Note: the PDK is modified. The flow below ran on IHP SG13G2 with a modified .lib file, in which the cells' delays, pin capacitances and power were randomly rescaled. The results are therefore not those of the original IHP SG13G2. The other PDK files (.lef, .gds, wire RC) are unchanged.

<file path="src/rtl/instr_fetch.sv">
// Instruction-fetch front end: owns the PC, drives a combinational
// instruction ROM and buffers {pc, instr} pairs in a small FIFO that
// feeds the IF/ID boundary through a valid/stall handshake.
module instr_fetch #(
    parameter logic [31:0] RESET_PC = 32'h0000_0000,
    parameter int          ADDR_W   = 14,
    parameter int          DEPTH    = 2
) (
    input  logic              clk,
    input  logic              rst,
    input  logic              stall_i,
    input  logic              flush_i,
    input  logic [31:0]       branch_pc_i,
    output logic [ADDR_W-1:0] rom_addr_o,
    output logic              rom_ce_o,
    input  logic [31:0]       rom_instr_i,
    output logic              if_valid_o,
    output logic [31:0]       if_pc_o,
    output logic [31:0]       if_instr_o
);

    // DEPTH must be a power of two (>= 2) so the pointers wrap naturally.
    localparam int PTR_W = (DEPTH > 1) ? $clog2(DEPTH) : 1;
    localparam int CNT_W = PTR_W + 1;
    localparam logic [CNT_W-1:0] FULL_COUNT = CNT_W'(DEPTH);

    logic [31:0]      pc;
    logic [31:0]      fifo_pc    [DEPTH];
    logic [31:0]      fifo_instr [DEPTH];
    logic [PTR_W-1:0] rd_ptr;
    logic [PTR_W-1:0] wr_ptr;
    logic [CNT_W-1:0] count;

    logic valid;
    logic full;
    logic pop;
    logic push;

    // Handshake: a fetch happens whenever there is room, counting the
    // slot freed by a pop in the same cycle; reset and redirect suppress it.
    always_comb begin
        valid = (count != '0);
        full  = (count == FULL_COUNT);
        pop   = valid & ~stall_i;
        push  = ~rst & ~flush_i & (~full | pop);
    end

    assign rom_ce_o   = push;
    assign rom_addr_o = pc[ADDR_W-1:0];

    // Head-of-FIFO presentation; outputs are forced to zero when empty.
    always_comb begin
        if_valid_o = valid;
        if_pc_o    = '0;
        if_instr_o = '0;
        if (valid) begin
            if_pc_o    = fifo_pc[rd_ptr];
            if_instr_o = fifo_instr[rd_ptr];
        end
    end

    // PC, pointers and occupancy; reset beats redirect, redirect beats push/pop.
    always_ff @(posedge clk) begin
        if (rst) begin
            pc     <= RESET_PC;
            rd_ptr <= '0;
            wr_ptr <= '0;
            count  <= '0;
        end else if (flush_i) begin
            pc     <= branch_pc_i & ~32'd3;
            rd_ptr <= '0;
            wr_ptr <= '0;
            count  <= '0;
        end else begin
            if (push) begin
                pc     <= pc + 32'd4;
                wr_ptr <= wr_ptr + PTR_W'(1);
            end
            if (pop) begin
                rd_ptr <= rd_ptr + PTR_W'(1);
            end
            count <= count + CNT_W'(push) - CNT_W'(pop);
        end
    end

    // FIFO storage; contents need no reset because count gates visibility.
    always_ff @(posedge clk) begin
        if (push) begin
            fifo_pc[wr_ptr]    <= pc;
            fifo_instr[wr_ptr] <= rom_instr_i;
        end
    end

endmodule

</file>
<file path="config.mk">
export PLATFORM = ihp-sg13g2
export DESIGN_NAME = instr_fetch
export DESIGN_NICKNAME = d
export VERILOG_FILES = /design/src/rtl/instr_fetch.sv
export SDC_FILE = /design/constraint.sdc
export NUM_CORES = 1
export LEC_CHECK = 0
export BUFFER_PORTS_ARGS = -buffer_cell sg13g2_buf_2
export CORE_ASPECT_RATIO = 0.5
export CORE_MARGIN = 17
export CORE_UTILIZATION = 25
export DETAILED_ROUTE_END_ITERATION = 8
export GPL_TIMING_DRIVEN = 0
export LIB_FILES = /design/modified/sg13g2_stdcell_typ_1p20V_25C.lib
export SYNTH_ARGS = -nofsm -noshare
export SYNTH_HDL_FRONTEND = slang
export SYNTH_SLANG_ARGS = --single-unit
</file>
<file path="constraint.sdc">
create_clock -name clk -period 1.38 [get_ports clk]
set_input_delay 0.207 -clock clk [delete_from_list [all_inputs] [get_ports clk]]
set_output_delay 0.207 -clock clk [all_outputs]
set_load 0.01 [all_outputs]
</file>
<file path="ihp-sg13g2_excerpts/config.mk">
# Some lines of ihp-sg13g2/config.mk
# The design's config.mk overrides what is set with ?=.
export DONT_USE_CELLS += \
sg13g2_lgcp_1 \
sg13g2_sighold \
sg13g2_slgcp_1 \
sg13g2_dfrbp_2
export IO_PLACER_V ?= Metal2
export IO_PLACER_H ?= Metal3
export CORE_MARGIN ?= 17.5
export PLACE_DENSITY ?= 0.65
export MIN_ROUTING_LAYER    ?= Metal2
export MAX_ROUTING_LAYER    ?= Metal5
</file>
<file path="ihp-sg13g2_excerpts/tech.lef">
# Some lines of ihp-sg13g2/lef/sg13g2_tech.lef
LAYER Metal2
  TYPE ROUTING ;
  DIRECTION VERTICAL ;
  PITCH 0.48 ;
  WIDTH 0.20 ;
END Metal2
LAYER Metal3
  TYPE ROUTING ;
  DIRECTION HORIZONTAL ;
  PITCH 0.42 ;
  WIDTH 0.20 ;
END Metal3
LAYER Metal4
  TYPE ROUTING ;
  DIRECTION VERTICAL ;
  PITCH 0.48 ;
  WIDTH 0.20 ;
END Metal4
LAYER Metal5
  TYPE ROUTING ;
  DIRECTION HORIZONTAL ;
  PITCH 0.42 ;
  WIDTH 0.20 ;
END Metal5
# Some lines of ihp-sg13g2/lef/sg13g2_stdcell.lef
SITE CoreSite
  CLASS CORE ;
  SIZE 0.48 BY 3.78 ;
END CoreSite
</file>
<file path="ihp-sg13g2_excerpts/setRC.tcl">
# Some lines of ihp-sg13g2/setRC.tcl
# Resistance in kohm and capacitance in pF, per um of wire. Final timing uses extracted values instead.
set_layer_rc -layer Metal2 -resistance 2.53519E-03 -capacitance 1.69121E-04
set_layer_rc -layer Metal3 -resistance 1.54329E-03 -capacitance 1.82832E-04
set_layer_rc -layer Metal4 -resistance 6.31424E-04 -capacitance 1.66454E-04
set_layer_rc -layer Metal5 -resistance 6.84051E-04 -capacitance 8.57431E-05
set_wire_rc -signal -resistance 2.07259E-03 -capacitance 1.73072E-04
set_wire_rc -clock -resistance 2.48603E-03 -capacitance 1.44812E-04
</file>
<file path="ihp-sg13g2_excerpts/modified/cells.lib">
/* Modified .lib (not the original IHP SG13G2 values) */
/* Excerpt of the modified library that the flow read. It holds, for a selection of cell families,
   the type with the most instances after synthesis of run 1. Some cells of the worst setup path
   after layout of run 1 are included. Delay tables are given for some arcs of that path, cut to the
   rows and columns near its slews and loads. Of an arc's conditions, only those that set its delay
   on the path are kept. Further tables are examples, with their first few index points only.
   Everything else is left out. */
/* /design/modified/sg13g2_stdcell_typ_1p20V_25C.lib (modified) */
library (sg13g2_stdcell_typ_1p20V_25C) {
  delay_model : table_lookup;
  capacitive_load_unit (1,pf);
  leakage_power_unit : "1pW";
  time_unit : "1ns";
  voltage_unit : "1V";
  input_threshold_pct_fall : 50;
  input_threshold_pct_rise : 50;
  nom_voltage : 1.2;
  output_threshold_pct_fall : 50;
  output_threshold_pct_rise : 50;
  slew_lower_threshold_pct_fall : 20;
  slew_lower_threshold_pct_rise : 20;
  slew_upper_threshold_pct_fall : 80;
  slew_upper_threshold_pct_rise : 80;
  power_lut_template (POWER_7x7ds1) {
    variable_1 : input_transition_time;
    variable_2 : total_output_net_capacitance;
  }
  lu_table_template (TIMING_DELAY_7x7ds1) {
    variable_1 : input_net_transition;
    variable_2 : total_output_net_capacitance;
  }
  power_lut_template (passive_POWER_7x1ds1) {
    variable_1 : input_transition_time;
  }
  cell (sg13g2_a21oi_1) {
    area : 9.072;
    cell_leakage_power : 57.2385;
    pin (Y) {
      direction : "output";
      function : "!((A1*A2)+B1)";
      max_capacitance : 0.3;
      timing () {
        related_pin : "A2";
        timing_sense : negative_unate;
        timing_type : combinational;
        cell_fall (TIMING_DELAY_7x7ds1) {
          index_1 ("0.0186, 0.0966, 0.174");
          index_2 ("0.001, 0.0234");
          values ( \
            "0.0336693, 0.106447", \
            "0.0558444, 0.135199", \
            "0.070421, 0.160101" \
          );
        }
      }
    }
    pin (A1) {
      direction : "input";
      capacitance : 0.00250155;
    }
    pin (A2) {
      direction : "input";
      capacitance : 0.00253108;
    }
    pin (B1) {
      direction : "input";
      capacitance : 0.00238898;
    }
  }
  cell (sg13g2_and2_1) {
    area : 9.072;
    pin (X) {
      direction : "output";
      function : "(A*B)";
      max_capacitance : 0.3;
      timing () {
        related_pin : "B";
        timing_sense : positive_unate;
        timing_type : combinational;
        cell_rise (TIMING_DELAY_7x7ds1) {
          index_1 ("0.0186, 0.0966");
          index_2 ("0.001, 0.0234");
          values ( \
            "0.0595261, 0.117354", \
            "0.0854969, 0.143988" \
          );
        }
      }
    }
    pin (A) {
      direction : "input";
      capacitance : 0.00251713;
    }
    pin (B) {
      direction : "input";
      capacitance : 0.00251076;
    }
  }
  cell (sg13g2_and4_1) {
    area : 14.5152;
    cell_leakage_power : 107.855;
    pin (X) {
      direction : "output";
      function : "(A*B*C*D)";
      max_capacitance : 0.3;
    }
    pin (A) {
      direction : "input";
      capacitance : 0.00234607;
    }
    pin (B) {
      direction : "input";
      capacitance : 0.00247083;
    }
    pin (C) {
      direction : "input";
      capacitance : 0.00246628;
    }
    pin (D) {
      direction : "input";
      capacitance : 0.00247416;
    }
  }
  cell (sg13g2_buf_1) {
    area : 7.2576;
    cell_leakage_power : 40.8173;
    pin (X) {
      direction : "output";
      function : "A";
      max_capacitance : 0.3;
    }
    pin (A) {
      direction : "input";
      capacitance : 0.00151647;
    }
  }
  cell (sg13g2_buf_8) {
    area : 23.5872;
    pin (X) {
      direction : "output";
      function : "A";
      max_capacitance : 2.4;
      timing () {
        related_pin : "A";
        timing_sense : positive_unate;
        timing_type : combinational;
        cell_fall (TIMING_DELAY_7x7ds1) {
          index_1 ("0.0186, 0.0966, 0.174");
          index_2 ("0.001, 0.1872");
          values ( \
            "0.0567367, 0.115726", \
            "0.0901782, 0.150256", \
            "0.112443, 0.174469" \
          );
        }
      }
    }
    pin (A) {
      direction : "input";
      capacitance : 0.00573907;
    }
  }
  cell (sg13g2_dfrbpq_1) {
    area : 48.9888;
    cell_leakage_power : 260.363;
    pin (Q) {
      direction : "output";
      function : "IQ";
      max_capacitance : 0.3;
      timing () {
        related_pin : "CLK";
        timing_sense : non_unate;
        timing_type : rising_edge;
        cell_rise (TIMING_DELAY_7x7ds1) {
          index_1 ("0.0186, 0.0966");
          index_2 ("0.001, 0.0234");
          values ( \
            "0.114108, 0.161736", \
            "0.141535, 0.189582" \
          );
        }
      }
    }
    pin (CLK) {
      direction : "input";
      capacitance : 0.00232653;
      internal_power () {
        rise_power (passive_POWER_7x1ds1) {
          index_1 ("0.0186, 0.0966");
          values ( \
            "0.00817463, 0.00788877" \
          );
        }
      }
    }
    pin (D) {
      direction : "input";
      capacitance : 0.00119248;
    }
    pin (RESET_B) {
      direction : "input";
      capacitance : 0.00427279;
    }
    ff (IQ,IQN) {
      clear : "RESET_B'";
      clocked_on : "CLK";
      next_state : "D";
    }
  }
  cell (sg13g2_inv_1) {
    area : 5.4432;
    cell_leakage_power : 26.4613;
    pin (Y) {
      direction : "output";
      function : "!(A)";
      max_capacitance : 0.3;
      timing () {
        related_pin : "A";
        timing_sense : negative_unate;
        timing_type : combinational;
        cell_rise (TIMING_DELAY_7x7ds1) {
          index_1 ("0.0186, 0.0966");
          index_2 ("0.001, 0.0234, 0.039");
          values ( \
            "0.0261172, 0.107819, 0.162734", \
            "0.0505884, 0.161771, 0.218874" \
          );
        }
      }
    }
    pin (A) {
      direction : "input";
      capacitance : 0.00206456;
    }
  }
  cell (sg13g2_mux2_1) {
    area : 18.144;
    cell_leakage_power : 113.316;
    pin (X) {
      direction : "output";
      function : "(!S*A0)+(S*A1)";
      max_capacitance : 0.3;
      timing () {
        related_pin : "A0";
        timing_sense : positive_unate;
        timing_type : combinational;
        cell_rise (TIMING_DELAY_7x7ds1) {
          index_1 ("0.0186, 0.0966");
          index_2 ("0.001, 0.0234");
          values ( \
            "0.0583219, 0.110455", \
            "0.0845385, 0.136917" \
          );
        }
      }
      internal_power () {
        related_pin : "S";
        rise_power (POWER_7x7ds1) {
          index_1 ("0.0186, 0.0966, 0.174");
          index_2 ("0.001, 0.0234");
          values ( \
            "0.0119813, 0.0124837", \
            "0.0118608, 0.0123377", \
            "0.0118196, 0.012203" \
          );
        }
      }
    }
    pin (A0) {
      direction : "input";
      capacitance : 0.00205761;
    }
    pin (A1) {
      direction : "input";
      capacitance : 0.00213461;
    }
    pin (S) {
      direction : "input";
      capacitance : 0.00373723;
    }
  }
  cell (sg13g2_nand2_1) {
    area : 7.2576;
    cell_leakage_power : 52.8096;
    pin (Y) {
      direction : "output";
      function : "!(A*B)";
      max_capacitance : 0.3;
      internal_power () {
        related_pin : "B";
        rise_power (POWER_7x7ds1) {
          index_1 ("0.0186, 0.0966");
          index_2 ("0.001, 0.0234");
          values ( \
            "0.00214833, 0.00231082", \
            "0.00198032, 0.00216089" \
          );
        }
      }
    }
    pin (A) {
      direction : "input";
      capacitance : 0.00245304;
    }
    pin (B) {
      direction : "input";
      capacitance : 0.0025314;
    }
  }
  cell (sg13g2_nand3_1) {
    area : 9.072;
    pin (Y) {
      direction : "output";
      function : "!(A*B*C)";
      max_capacitance : 0.3;
      timing () {
        related_pin : "B";
        timing_sense : negative_unate;
        timing_type : combinational;
        cell_fall (TIMING_DELAY_7x7ds1) {
          index_1 ("0.0966, 0.174");
          index_2 ("0.001, 0.0234, 0.039");
          values ( \
            "0.0618547, 0.173991, 0.246897", \
            "0.0752208, 0.198597, 0.272776" \
          );
        }
      }
    }
    pin (A) {
      direction : "input";
      capacitance : 0.0024478;
    }
    pin (B) {
      direction : "input";
      capacitance : 0.00255807;
    }
    pin (C) {
      direction : "input";
      capacitance : 0.00253229;
    }
  }
  cell (sg13g2_nor2_1) {
    area : 7.2576;
    cell_leakage_power : 42.291;
    pin (Y) {
      direction : "output";
      function : "!(A+B)";
      max_capacitance : 0.3;
    }
    pin (A) {
      direction : "input";
      capacitance : 0.00301027;
    }
    pin (B) {
      direction : "input";
      capacitance : 0.00288987;
    }
  }
  cell (sg13g2_nor4_2) {
    area : 21.7728;
    pin (Y) {
      direction : "output";
      function : "!(A+B+C+D)";
      max_capacitance : 0.6;
      timing () {
        related_pin : "B";
        timing_sense : negative_unate;
        timing_type : combinational;
        cell_rise (TIMING_DELAY_7x7ds1) {
          index_1 ("0.0186, 0.0966");
          index_2 ("0.001, 0.0468, 0.078");
          values ( \
            "0.131938, 0.472699, 0.701497", \
            "0.163397, 0.505806, 0.735061" \
          );
        }
      }
    }
    pin (A) {
      direction : "input";
      capacitance : 0.00570129;
    }
    pin (B) {
      direction : "input";
      capacitance : 0.00565999;
    }
    pin (C) {
      direction : "input";
      capacitance : 0.00561534;
    }
    pin (D) {
      direction : "input";
      capacitance : 0.00547863;
    }
  }
  cell (sg13g2_o21ai_1) {
    area : 9.072;
    cell_leakage_power : 68.3856;
    pin (Y) {
      direction : "output";
      function : "!((A1+A2)*B1)";
      max_capacitance : 0.3;
      timing () {
        related_pin : "A1";
        timing_sense : negative_unate;
        timing_type : combinational;
        cell_rise (TIMING_DELAY_7x7ds1) {
          index_1 ("0.0186, 0.0966, 0.174");
          index_2 ("0.001, 0.0234, 0.039");
          values ( \
            "0.0688467, 0.230336, 0.340914", \
            "0.0982087, 0.263713, 0.374582", \
            "0.117301, 0.292278, 0.403553" \
          );
        }
      }
    }
    pin (A1) {
      direction : "input";
      capacitance : 0.00252866;
    }
    pin (A2) {
      direction : "input";
      capacitance : 0.00250545;
    }
    pin (B1) {
      direction : "input";
      capacitance : 0.00240722;
    }
  }
  cell (sg13g2_or3_1) {
    area : 12.7008;
    cell_leakage_power : 95.0999;
    pin (X) {
      direction : "output";
      function : "(A+B+C)";
      max_capacitance : 0.3;
      timing () {
        related_pin : "A";
        timing_sense : positive_unate;
        timing_type : combinational;
        cell_rise (TIMING_DELAY_7x7ds1) {
          index_1 ("0.0186, 0.0966, 0.174");
          index_2 ("0.001, 0.0234");
          values ( \
            "0.0471262, 0.0965038", \
            "0.0769727, 0.126638", \
            "0.0972645, 0.147727" \
          );
        }
      }
    }
    pin (A) {
      direction : "input";
      capacitance : 0.00225698;
    }
    pin (B) {
      direction : "input";
      capacitance : 0.00219904;
    }
    pin (C) {
      direction : "input";
      capacitance : 0.00209068;
    }
  }
  cell (sg13g2_tiehi) {
    area : 7.2576;
    cell_leakage_power : 28.4524;
    pin (L_HI) {
      direction : "output";
      function : "1";
    }
  }
  cell (sg13g2_xnor2_1) {
    area : 14.5152;
    cell_leakage_power : 103.227;
    pin (Y) {
      direction : "output";
      function : "!(A^B)";
      max_capacitance : 0.3;
      timing () {
        related_pin : "B";
        timing_sense : positive_unate;
        timing_type : combinational;
        when : "A";
        cell_rise (TIMING_DELAY_7x7ds1) {
          index_1 ("0.0966, 0.174");
          index_2 ("0.001, 0.0234, 0.039");
          values ( \
            "0.0762516, 0.128183, 0.16102", \
            "0.092476, 0.145087, 0.178081" \
          );
        }
      }
    }
    pin (A) {
      direction : "input";
      capacitance : 0.00505961;
    }
    pin (B) {
      direction : "input";
      capacitance : 0.00457948;
    }
  }
}
</file>
Results with the modified .lib:
-- Cells and area after synthesis of run 1, for the excerpt's cell types
- instances and area (cell type ; count ; area of all instances (um^2)):
    dfrbpq_1 ; 159 ; 7789.2
    mux2_1 ; 112 ; 2032.1
    nand2_1 ; 104 ; 754.8
    a21oi_1 ; 79 ; 716.7
    buf_1 ; 54 ; 391.9
    o21ai_1 ; 22 ; 199.6
    xnor2_1 ; 19 ; 275.8
    nor2_1 ; 16 ; 116.1
    nand3_1 ; 15 ; 136.1
    buf_8 ; 12 ; 283.0
    and4_1 ; 11 ; 159.7
    inv_1 ; 9 ; 49.0
    and2_1 ; 8 ; 72.6
    or3_1 ; 7 ; 88.9
    nor4_2 ; 3 ; 65.3
    tiehi ; 1 ; 7.3
    other types (17) ; 157 ; 1634.8
    total ; 788 ; 14772.8

-- Worst setup path after layout of run 1, arc by arc
Loads are pin plus wire capacitance. Wire resistance can move a delay away from a plain table lookup.
- path kind: register to register
- launch clock arrival: 0.2195 ns
- arc by arc (cell type ; pins ; transitions ; input wire delay (ns) ; input transition (ns) ; output load (pF) ; cell delay (ns)):
    dfrbpq_1 ; CLK to Q ; rise to rise ; 0.0000 ; 0.0184 ; 0.0070 ; 0.1268
    buf_2 ; A to X ; rise to rise ; 0.0000 ; 0.0284 ; 0.0238 ; 0.0861
    and2_1 ; B to X ; rise to rise ; 0.0002 ; 0.0524 ; 0.0083 ; 0.0897
    buf_8 ; A to X ; rise to rise ; 0.0001 ; 0.0388 ; 0.0125 ; 0.0631
    buf_1 ; A to X ; rise to rise ; 0.0000 ; 0.0186 ; 0.0332 ; 0.1283
    nand3_1 ; B to Y ; rise to fall ; 0.0005 ; 0.1269 ; 0.0028 ; 0.0767
    buf_4 ; A to X ; fall to fall ; 0.0000 ; 0.0470 ; 0.0334 ; 0.0884
    buf_8 ; A to X ; fall to fall ; 0.0004 ; 0.0356 ; 0.0150 ; 0.0685
    buf_2 ; A to X ; fall to fall ; 0.0001 ; 0.0195 ; 0.0525 ; 0.1162
    nor4_2 ; B to Y ; fall to rise ; 0.0002 ; 0.0801 ; 0.0066 ; 0.1989
    xnor2_1 ; B to Y ; rise to rise ; 0.0001 ; 0.1530 ; 0.0058 ; 0.0992
    a21oi_1 ; A2 to Y ; rise to fall ; 0.0001 ; 0.0726 ; 0.0040 ; 0.0595
- arrival time: 1.4226 ns
- required time: 1.5083 ns
- setup slack: 0.0856 ns

Results with the modified .lib:
==> insert_results.sql, run 1 <==
INSERT INTO impl_metrics (metric_group, metric, value, unit) VALUES
('timing', 'clock.fmax', '773', 'MHz'),
('timing', 'worst_slew_pin_slew', '324', 'ps'),
('route', 'drt_pass1_iterations', '4', ''),
('floorplan', 'design.core.area', '57100', 'sq um'),
('floorplan', 'taps', '0', ''),
('placed_design', 'numPortBuffers', '139', ''),
('power', 'leakagePower', '1.20', 'uW'),
('synthesis', 'top_cells_by_area_in_the_synthesized_netlist', 'dfrbpq_1, mux2_1, nand2_1, a21oi_1, nand2b_1', ''),
('flow_run', 'max_cap_viol_count', '0', ''),
('timing', 'timing.final.setup_violations', '0', ''),
('layout', 'area.growth.synth_to_final', '34.8', '%'),
('layout', 'drive_above_1_share', '22.6', '%'),
('clock_network', 'clk-insertion-delay-late', '220', 'ps'),
('timing', 'fin_ws', '85.6', 'ps'),
('route', 'routed_via_density', '5.26', ''),
('worst_hold_path', 'hold_path_class', 'input port to flip-flop', ''),
('clock_network', 'clock-root-buffer', 'buf_16', ''),
('placed_design', 'finalWeightedCongestion', '0.436', ''),
('clock_network', 'clock_buffer_depth', '3', ''),
('synthesis', 'ys_ff_latch', '159', ''),
('grt', 'grt_util_all_layers', '5.44', '%'),
('synthesis', 'synth_area', '14800', 'sq um'),
('grt', 'top_usage_layer', 'Metal2', ''),
('grt', 'vias_in_the_first_global_route', '6533', ''),
('synthesis', 'yosysWarnings', '1', ''),
('critical_path', 'critical_path_peak_fanout', '8', ''),
('critical_path', 'startpoint_type', 'flip-flop', ''),
('clock_network', 'cts_num_sinks', '159', ''),
('floorplan', 'die_y', '206', 'um'),
('critical_path', 'cp_cell_sequence', 'buf_2 > and2_1 > buf_8 > buf_1 > nand3_1 > buf_4 > buf_8 > buf_2 > nor4_2 > xnor2_1 > a21oi_1', ''),
('power', 'peakVddDrop', '18500', 'uV'),
('timing', 'fanout_violations', '1', ''),
('layout', 'layout_common_cells', 'buf_2, tiehi, dfrbpq_1', ''),
('grt', 'initial_antenna_violation_count', '0', ''),
('power', 'power_density', '713', 'nW/um^2'),
('timing', 'timing.final.crit_share', '93.8', '%'),
('layout', 'fillerInstances', '3611', ''),
('clock_network', 'cts_tree', 'done', ''),
('route', 'route.detailed.drc', '0', ''),
('critical_path', 'slowest_delay', '200', 'ps'),
('status', 'status', 'finished, violations left', ''),
('timing', 'finalWorstPathRequiredPeriod', '1290', 'ps'),
('grt', 'first_pass_grt_wire_length', '48400', 'um'),
('route', 'route.antenna.remaining_nets', '0', ''),
('layout', 'final_nets', '1255', ''),
('critical_path', 'worstSetupPathType', 'flip-flop to flip-flop', ''),
('critical_path', 'critPathCaptureType', 'flip-flop', ''),
('grt', 'gr-usage-metal3', '6.82', '%'),
('timing', 'report.final.slew_viol_count', '0', ''),
('clock_network', 'cts-htree-levels', '5', ''),
('floorplan', 'ios', '148', ''),
('synthesis', 'synthesis.instances', '788', ''),
('route', 'avgRoutedWirePerCell', '27.5', 'um'),
('synthesis', 'synth_top_flop_cell', 'dfrbpq_1', ''),
('clock_network', 'cts.repair_timing.setup_buffer_count', '0', ''),
('placed_design', 'dpl.hpwl', '25600', 'um'),
('synthesis', 'synth.avg_cell_area', '18.7', 'sq um'),
('timing', 'timing.max_slew.rel_slack', '87.1', '%'),
('status', 'failed_checks', 'max-fanout violations', ''),
('critical_path', 'crit_arrival', '1420', 'ps'),
('timing', 'report.final.hold_viol_count', '0', ''),
('timing', 'post_route_setup_tns', '0', 'ps'),
('synthesis', 'synth-seq-area-share', '52.7', '%'),
('synthesis', 'synth_largest_type_area_fraction', '52.7', '%'),
('timing', 'final.setup_skew', '4.04', 'ps'),
('floorplan', 'floorplan.initialDensity', '25.9', '%'),
('grt', 'groute.layer.metal2.usage', '15.8', '%'),
('layout', 'mostFrequentLayoutCell', 'buf_2', ''),
('critical_path', 'crit_slowest_cell', 'nor4_2', ''),
('synthesis', 'synth_largest_area_cell', 'dfrbpq_1', ''),
('clock_network', 'clk_transition_reported_paths', '20', 'ps');
[cell families after synthesis]
family                    synth area share (%)
and+or+nand+nor                           17.4
muxes                                     14.0
DFF                                       52.7
other                                   0.0983
xor gates and xnor gates                  1.87
AOI/OAI and AO/OA                         6.48
buffers and inverters                     7.41
[worst max-delay path: cells and delay by family, from the launching register on]
kind	cells	cell delay [ps]
flops	1	130
buf+inv	6	560
simple gates	3	370
xor+xnor	1	100
compound gates	1	60
[worst paths after layout]
kind	end	startpoint	slack (ps)	cells past startpoint
worst max-delay path	pc[20]	pc[3]	90	11
worst min-delay path	pc[5]	branch_pc_i[5]	120	3
worst max register to register	pc[20]	pc[3]	90	11
worst min register to register	fifo_pc[0][9]	fifo_pc[0][9]	210	2
[state kept, by name, indices dropped and copies added (netlist names), named ones only]
register / count
wr_ptr: 1
fifo_instr: 64
fifo_pc: 60
pc: 30
count: 2
rd_ptr: 1
[synth_stat cells, types with 7 or more instances]
cell type  number
buf_8          12
nand3_1        15
buf_4           8
nand4_1        16
and2_1          8
mux2_1        112
buf_1          54
and4_1         11
nor4_1          7
xnor2_1        19
buf_2          23
or3_1           7
nand2b_1       73
a21oi_1        79
dfrbpq_1      159
inv_1           9
nor2_1         16
nand2_1       104
nor3_1         10
o21ai_1        22
[metrics by stage]
step           power (uW)  hold WS [ps]  instance area [sq um]  utilization (%)
2_1_floorplan        6360           194                  15900                -
3_3_place_gp         6750           202                  17200             30.1
3_5_place_dp         6820           206                  17600             30.8
4_1_cts             14300           108                  19800             34.7
5_1_grt             14600           102                  19900             34.9
6_report            14200           122                  19900             34.9
[where the power goes]
| group | total, uW | switching [uW] | internal [uW] |
|---|---|---|---|
| Combinational | 1300 | 494 | 807 |
| Clock | 7400 | 1460 | 5940 |
| Sequential | 5500 | 204 | 5300 |
| Total | 14200 | 2160 | 12000 |
[cell type report]
type | count | area (sq um) | area share (%)
sequential | 159 | 7790 | 39.1
multi-input combinational | 520 | 5920 | 29.7
clock buffer | 50 | 2240 | 11.2
timing repair buffer | 188 | 1700 | 8.53
tie | 163 | 1180 | 5.94
buffer | 97 | 1040 | 5.23
inverter | 9 | 49.0 | 0.246
[per-layer routing]
| metal | up-vias | wire, um |
|---|---|---|
| Metal5 | - | 0 |
| Metal4 | 0 | 926 |
| Metal3 | 119 | 10900 |
| Metal2 | 2689 | 20800 |
| Metal1 | 3425 | - |
[timing repair]
action                                  CTS  global route
pin swaps                                 0             1
endpoints found under the setup margin   87            69
resized for setup                        14            21
endpoints found under the hold margin     0             0
hold buffers                              0             0
No activity file was read; power rests on OpenSTA's default activity.
==> run 2, diff against run 1 <==
Settings changed: CORE_MARGIN 17 to unset.
Results with the modified .lib:
==> insert_results.sql, run 2 (synthesis results as in run 1) <==
INSERT INTO impl_metrics (metric_group, metric, value, unit) VALUES
('grt', 'grt_util_all_layers', '5.42', '%'),
('clock_network', 'clk-insertion-delay-late', '230', 'ps'),
('route', 'total_vias_in_the_final_route', '6250', ''),
('critical_path', 'slowest_delay', '210', 'ps'),
('critical_path', 'crit_arrival', '1440', 'ps'),
('timing', 'timing.final.setup_violations', '0', ''),
('clock_network', 'cts_num_sinks', '159', ''),
('clock_network', 'cts_made_buffers', '49', ''),
('timing', 'finalWorstPathRequiredPeriod', '1300', 'ps'),
('flow_run', 'max_cap_viol_count', '0', ''),
('critical_path', 'critical_path_peak_fanout', '8', ''),
('floorplan', 'die_y', '207', 'um'),
('grt', 'initial_antenna_violation_count', '0', ''),
('power', 'peakVddDrop', '18300', 'uV'),
('layout', 'largest_register', 'fifo_instr', ''),
('critical_path', 'crit_slowest_cell', 'nor4_2', ''),
('clock_network', 'cts_tree', 'done', ''),
('layout', 'final_nets', '1255', ''),
('layout', 'mostFrequentLayoutCell', 'buf_2', ''),
('critical_path', 'cp_cell_sequence', 'buf_2 > and2_1 > buf_8 > buf_1 > nand3_1 > buf_4 > buf_8 > buf_2 > nor4_2 > xnor2_1 > a21oi_1', ''),
('route', 'totalWireLength', '32500', 'um'),
('timing', 'rsz0062_at_grt', 'no', ''),
('critical_path', 'worstSetupPathType', 'flip-flop to flip-flop', ''),
('layout', 'max_ffs_per_register', '64', ''),
('critical_path', 'startpoint_type', 'flip-flop', ''),
('route', 'routed_via_density', '5.27', ''),
('route', 'route.detailed.drc', '0', ''),
('placed_design', 'finalWeightedCongestion', '0.436', ''),
('clock_network', 'cts_hold_buffers', '0', ''),
('layout', 'n_antenna_cell', '0', ''),
('timing', 'hold-worst-slack', '124', 'ps'),
('layout', 'area.growth.synth_to_final', '34.9', '%'),
('layout', 'drive_above_1_share', '23.0', '%'),
('placed_design', 'dpl.hpwl', '25700', 'um'),
('floorplan', 'ios', '148', ''),
('route', 'route.antenna.remaining_nets', '0', ''),
('floorplan', 'design.core.area', '58400', 'sq um'),
('worst_hold_path', 'hold_path_class', 'input port to flip-flop', ''),
('route', 'first_iter_violations', '328', ''),
('critical_path', 'critPathCaptureType', 'flip-flop', ''),
('timing', 'timing.final.crit_share', '94.4', '%'),
('clock_network', 'clock-root-buffer', 'buf_16', ''),
('timing', 'report.final.hold_viol_count', '0', ''),
('timing', 'clock.fmax', '768', 'MHz'),
('power', 'leakagePower', '1.24', 'uW'),
('critical_path', 'timing.critical_path.buf_inv', '6', ''),
('critical_path', 'cp_top_family', 'buffers and inverters', ''),
('route', 'avgRoutedWirePerCell', '27.4', 'um'),
('floorplan', 'placementRows', '45', ''),
('floorplan', 'taps', '0', ''),
('route', 'drt_pass1_iterations', '5', ''),
('layout', 'layout.cells.non_filler', '1186', ''),
('clock_network', 'cts-htree-levels', '5', ''),
('floorplan', 'die_area', '78400', 'sq um'),
('clock_network', 'clock_buffer_depth', '3', ''),
('status', 'status', 'finished, violations left', ''),
('status', 'failed_checks', 'max-fanout violations', ''),
('grt', 'vias_in_the_first_global_route', '6458', ''),
('placed_design', 'numPortBuffers', '139', ''),
('clock_network', 'cts.repair_timing.setup_buffer_count', '0', ''),
('placed_design', 'placed_area', '17600', 'sq um'),
('layout', 'finalInstanceArea', '19900', 'sq um'),
('timing', 'worst_slew_pin_slew', '428', 'ps'),
('grt', 'maximum_number_of_pins_on_one_net_before_global_route_repair', '17', ''),
('grt', 'first_pass_grt_wire_length', '48400', 'um'),
('floorplan', 'floorplan.initialDensity', '25.3', '%'),
('timing', 'fanout_violations', '1', ''),
('timing', 'report.final.slew_viol_count', '0', ''),
('layout', 'layout_common_cells', 'buf_2, tiehi, dfrbpq_1', ''),
('grt', 'grt_overflow_total', '0', ''),
('layout', 'regs_by_ff_count', 'fifo_instr x64, fifo_pc x60, pc x30', ''),
('floorplan', 'die_w', '379', 'um'),
('placed_design', 'count_of_placed_standard_cells_including_taps', '1137', ''),
('power', 'power_density', '711', 'nW/um^2'),
('timing', 'final.setup_skew', '10.3', 'ps'),
('clock_network', 'clk_transition_reported_paths', '20', 'ps'),
('layout', 'post-route-util', '34.1', '%'),
('timing', 'timing.max_slew.rel_slack', '82.9', '%'),
('critical_path', 'timing.critical_path.required', '1520', 'ps');
-- run 2: worst paths after layout --
| check | startpoint | endpoint | slack [ps] | cells after the start |
|---|---|---|---|---|
| min | branch_pc_i[7] | pc[7] | 120 | 3 |
| max reg2reg | pc[2] | pc[18] | 80 | 11 |
| min reg2reg | fifo_pc[1][14] | fifo_pc[1][14] | 210 | 2 |
| max | pc[2] | pc[18] | 80 | 11 |
-- run 2: where the power goes --
group	total, uW	internal (uW)	switching, uW
combinational	1300	807	497
sequential	5500	5300	206
clock	7360	5940	1420
-- run 2: what timing repair did --
action	in CTS	in global routing
pin swaps	0	1
endpoints found under the setup margin	89	81
resized for setup	15	24
-- run 2: area by class of cell --
type | instances | area (sq um)
fillers | 3707 | 38500
flip-flops and latches | 159 | 7790
multi-input cells | 520 | 5920
clock buffers | 50 | 2240
repair buffers | 188 | 1700
tie cells | 163 | 1180
plain buffers | 97 | 1040
inverters | 9 | 49.0
-- run 2: worst register-to-register path, stage by stage (launching register included) --
cell and delay [ps]:
dfrbpq_1 130, buf_2 90, and2_1 90, buf_8 60
buf_1 130, nand3_1 80, buf_4 90, buf_8 70
buf_2 120, nor4_2 210, xnor2_1 100, a21oi_1 60
-- run 2: layer usage --
layer   share of wire, %  wire [um]  vias to the layer above  GRT usage (%)
Metal5                 0          0                        -              0
Metal4               3.4       1090                        0          0.165
Metal3                33      10600                      152           6.65
Metal2                64      20800                     2671           16.0
Metal1                 -          -                     3427              -
-- run 2: metrics by stage --
step	setup TNS [ps]	worst slack, ps	power, uW
final	0	77.8	14200
after detailed placement	-12140	-320	6820
after global routing	0	0.467	14600
after CTS	0	10.5	14200
after floorplan	0	357	6360
after global placement	0	104	6750
==> run 3, diff against run 2 <==
==> constraint.sdc (replaced) <==
create_clock -name clk -period 1.38 [get_ports clk]
set_input_delay 0.069 -clock clk [delete_from_list [all_inputs] [get_ports clk]]
set_output_delay 0.069 -clock clk [all_outputs]
set_load 0.01 [all_outputs]
Results with the modified .lib:
==> insert_results.sql, run 3 (synthesis results as in run 1) <==
INSERT INTO impl_metrics (metric_group, metric, value, unit) VALUES
('status', 'status', 'finished, violations left', ''),
('status', 'failed_checks', 'max-fanout violations', ''),
('power', 'power_density', '691', 'nW/um^2'),
('layout', 'mostFrequentLayoutCell', 'buf_2', ''),
('grt', 'maximum_number_of_pins_on_one_net_before_global_route_repair', '17', ''),
('layout', 'n_antenna_cell', '0', ''),
('timing', 'timing.final.crit_share', '94.9', '%'),
('layout', 'post-route-util', '35.3', '%'),
('clock_network', 'cts_num_sinks', '159', ''),
('route', 'route.detailed.drc', '0', ''),
('timing', 'report.final.slew_viol_count', '0', ''),
('floorplan', 'floorplan.initialDensity', '25.3', '%'),
('flow_run', 'max_cap_viol_count', '0', ''),
('clock_network', 'cts_tree', 'done', ''),
('floorplan', 'placementRows', '45', ''),
('timing', 'rsz0062_at_grt', 'no', ''),
('layout', 'finalInstanceArea', '20600', 'sq um'),
('route', 'totalWireLength', '33000', 'um'),
('placed_design', 'numPortBuffers', '139', ''),
('layout', 'regs_by_ff_count', 'fifo_instr x64, fifo_pc x60, pc x30', ''),
('route', 'route.antenna.remaining_nets', '0', ''),
('power', 'leakagePower', '1.22', 'uW'),
('power', 'total_power', '14200', 'uW'),
('layout', 'largest_register', 'fifo_instr', ''),
('grt', 'grt_overflow_total', '0', ''),
('critical_path', 'worstSetupPathType', 'flip-flop to flip-flop', ''),
('route', 'routed_via_density', '5.23', ''),
('timing', 'fanout_violations', '1', ''),
('floorplan', 'die_y', '207', 'um'),
('placed_design', 'placed_area', '17600', 'sq um'),
('timing', 'post_route_setup_tns', '0', 'ps'),
('layout', 'area.growth.synth_to_final', '39.5', '%'),
('clock_network', 'cts_made_buffers', '49', ''),
('critical_path', 'startpoint_type', 'flip-flop', ''),
('clock_network', 'clock_buffer_depth', '3', ''),
('worst_hold_path', 'hold_path_class', 'input port to flip-flop', ''),
('critical_path', 'critical_path_peak_fanout', '8', ''),
('floorplan', 'die_area', '78400', 'sq um'),
('timing', 'timing.final.setup_violations', '0', ''),
('floorplan', 'design.core.area', '58400', 'sq um'),
('placed_design', 'dpl.hpwl', '25700', 'um'),
('placed_design', 'finalWeightedCongestion', '0.436', ''),
('power', 'peakVddDrop', '19600', 'uV'),
('timing', 'finalWorstPathRequiredPeriod', '1310', 'ps'),
('route', 'total_vias_in_the_final_route', '6433', ''),
('layout', 'fillerInstances', '3648', ''),
('route', 'first_iter_violations', '310', ''),
('clock_network', 'clk-insertion-delay-late', '220', 'ps'),
('critical_path', 'timing.critical_path.required', '1520', 'ps'),
('layout', 'final_nets', '1300', ''),
('clock_network', 'cts.repair_timing.setup_buffer_count', '0', ''),
('layout', 'drive_above_1_share', '21.1', '%'),
('grt', 'first_pass_grt_wire_length', '49400', 'um'),
('floorplan', 'die_w', '379', 'um'),
('floorplan', 'taps', '0', ''),
('critical_path', 'critPathCaptureType', 'flip-flop', ''),
('grt', 'vias_in_the_first_global_route', '6640', ''),
('timing', 'final.setup_skew', '10.5', 'ps'),
('grt', 'grt_util_all_layers', '5.51', '%'),
('clock_network', 'clk_transition_reported_paths', '20', 'ps'),
('route', 'avgRoutedWirePerCell', '26.8', 'um'),
('floorplan', 'ios', '148', ''),
('timing', 'worst_slew_pin_slew', '421', 'ps'),
('clock_network', 'clock-root-buffer', 'buf_16', ''),
('timing', 'clock.fmax', '763', 'MHz'),
('grt', 'initial_antenna_violation_count', '0', ''),
('layout', 'layout_common_cells', 'buf_2, dfrbpq_1, tiehi', ''),
('critical_path', 'crit_arrival', '1450', 'ps'),
('layout', 'multiInputGateArea', '5910', 'sq um'),
('layout', 'max_ffs_per_register', '64', ''),
('clock_network', 'cts-htree-levels', '5', ''),
('layout', 'seqCellArea', '7790', 'sq um'),
('timing', 'report.final.hold_viol_count', '0', ''),
('route', 'drt_pass1_iterations', '4', ''),
('timing', 'timing.max_slew.rel_slack', '83.2', '%');
[run 3: changes by cell type in the layout (fill, tap and decap cells not counted), sizes merged]
cell         before  now
buf             335  336
dlygate4sd3       0   44
[run 3: per-stage QoR]
stage,hold WS (ps),std cells,worst slack [ps]
6_report,20.6,1231,70.1
2_1_floorplan,146,949,357
5_1_grt,0.359,1231,0.312
3_3_place_gp,201,1088,212
3_5_place_dp,205,1137,-182
4_1_cts,4.78,1229,19.7
[run 3: timing repair]
action / CTS / global route
hold endpoints to repair: 73 / 2
pin swaps: 0 / 1
gates resized for setup: 14 / 10
gates cloned: 0 / 0
endpoints found under the setup margin: 81 / 50
hold buffers: 42 / 2
[run 3: final cells by class]
cell class              count  share of cell area, %
inverters                   9                  0.238
plain buffers              98                   5.09
tie cells                 163                   5.74
flip-flops and latches    159                   37.8
repair buffers            232                   11.6
multi-input cells         520                   28.7
clock buffers              50                   10.9
[run 3: worst max-delay path: stages (launching register included)]
cell      delay (ps)
dfrbpq_1         130
buf_2             90
and2_1            90
buf_8             60
buf_1            140
nand3_1           80
buf_4             90
buf_8             70
buf_2            120
nor4_2           210
xnor2_1          100
a21oi_1           60
[run 3: power by group]
part | internal, uW | total, uW | switching (uW)
Sequential | 5300 | 5510 | 207
Clock | 5940 | 7360 | 1420
Combinational | 878 | 1380 | 505
Total | 12100 | 14200 | 2130
[run 3: final timing paths]
path / start / endpoint / cells past startpoint / slack [ps]
max: pc[2] / pc[18] / 11 / 70
min: branch_pc_i[14] / pc[14] / 3 / 20
max reg2reg: pc[2] / pc[18] / 11 / 70
min reg2reg: fifo_pc[0][16] / fifo_pc[0][16] / 2 / 210
[run 3: layer usage]
layer   vias up  routed length, um  GRT usage, %
Metal1     3517                  -             -
Metal2     2764              21100          16.2
Metal3      152              10700          6.75
Metal4        0               1160         0.198
Metal5        -                  0             0
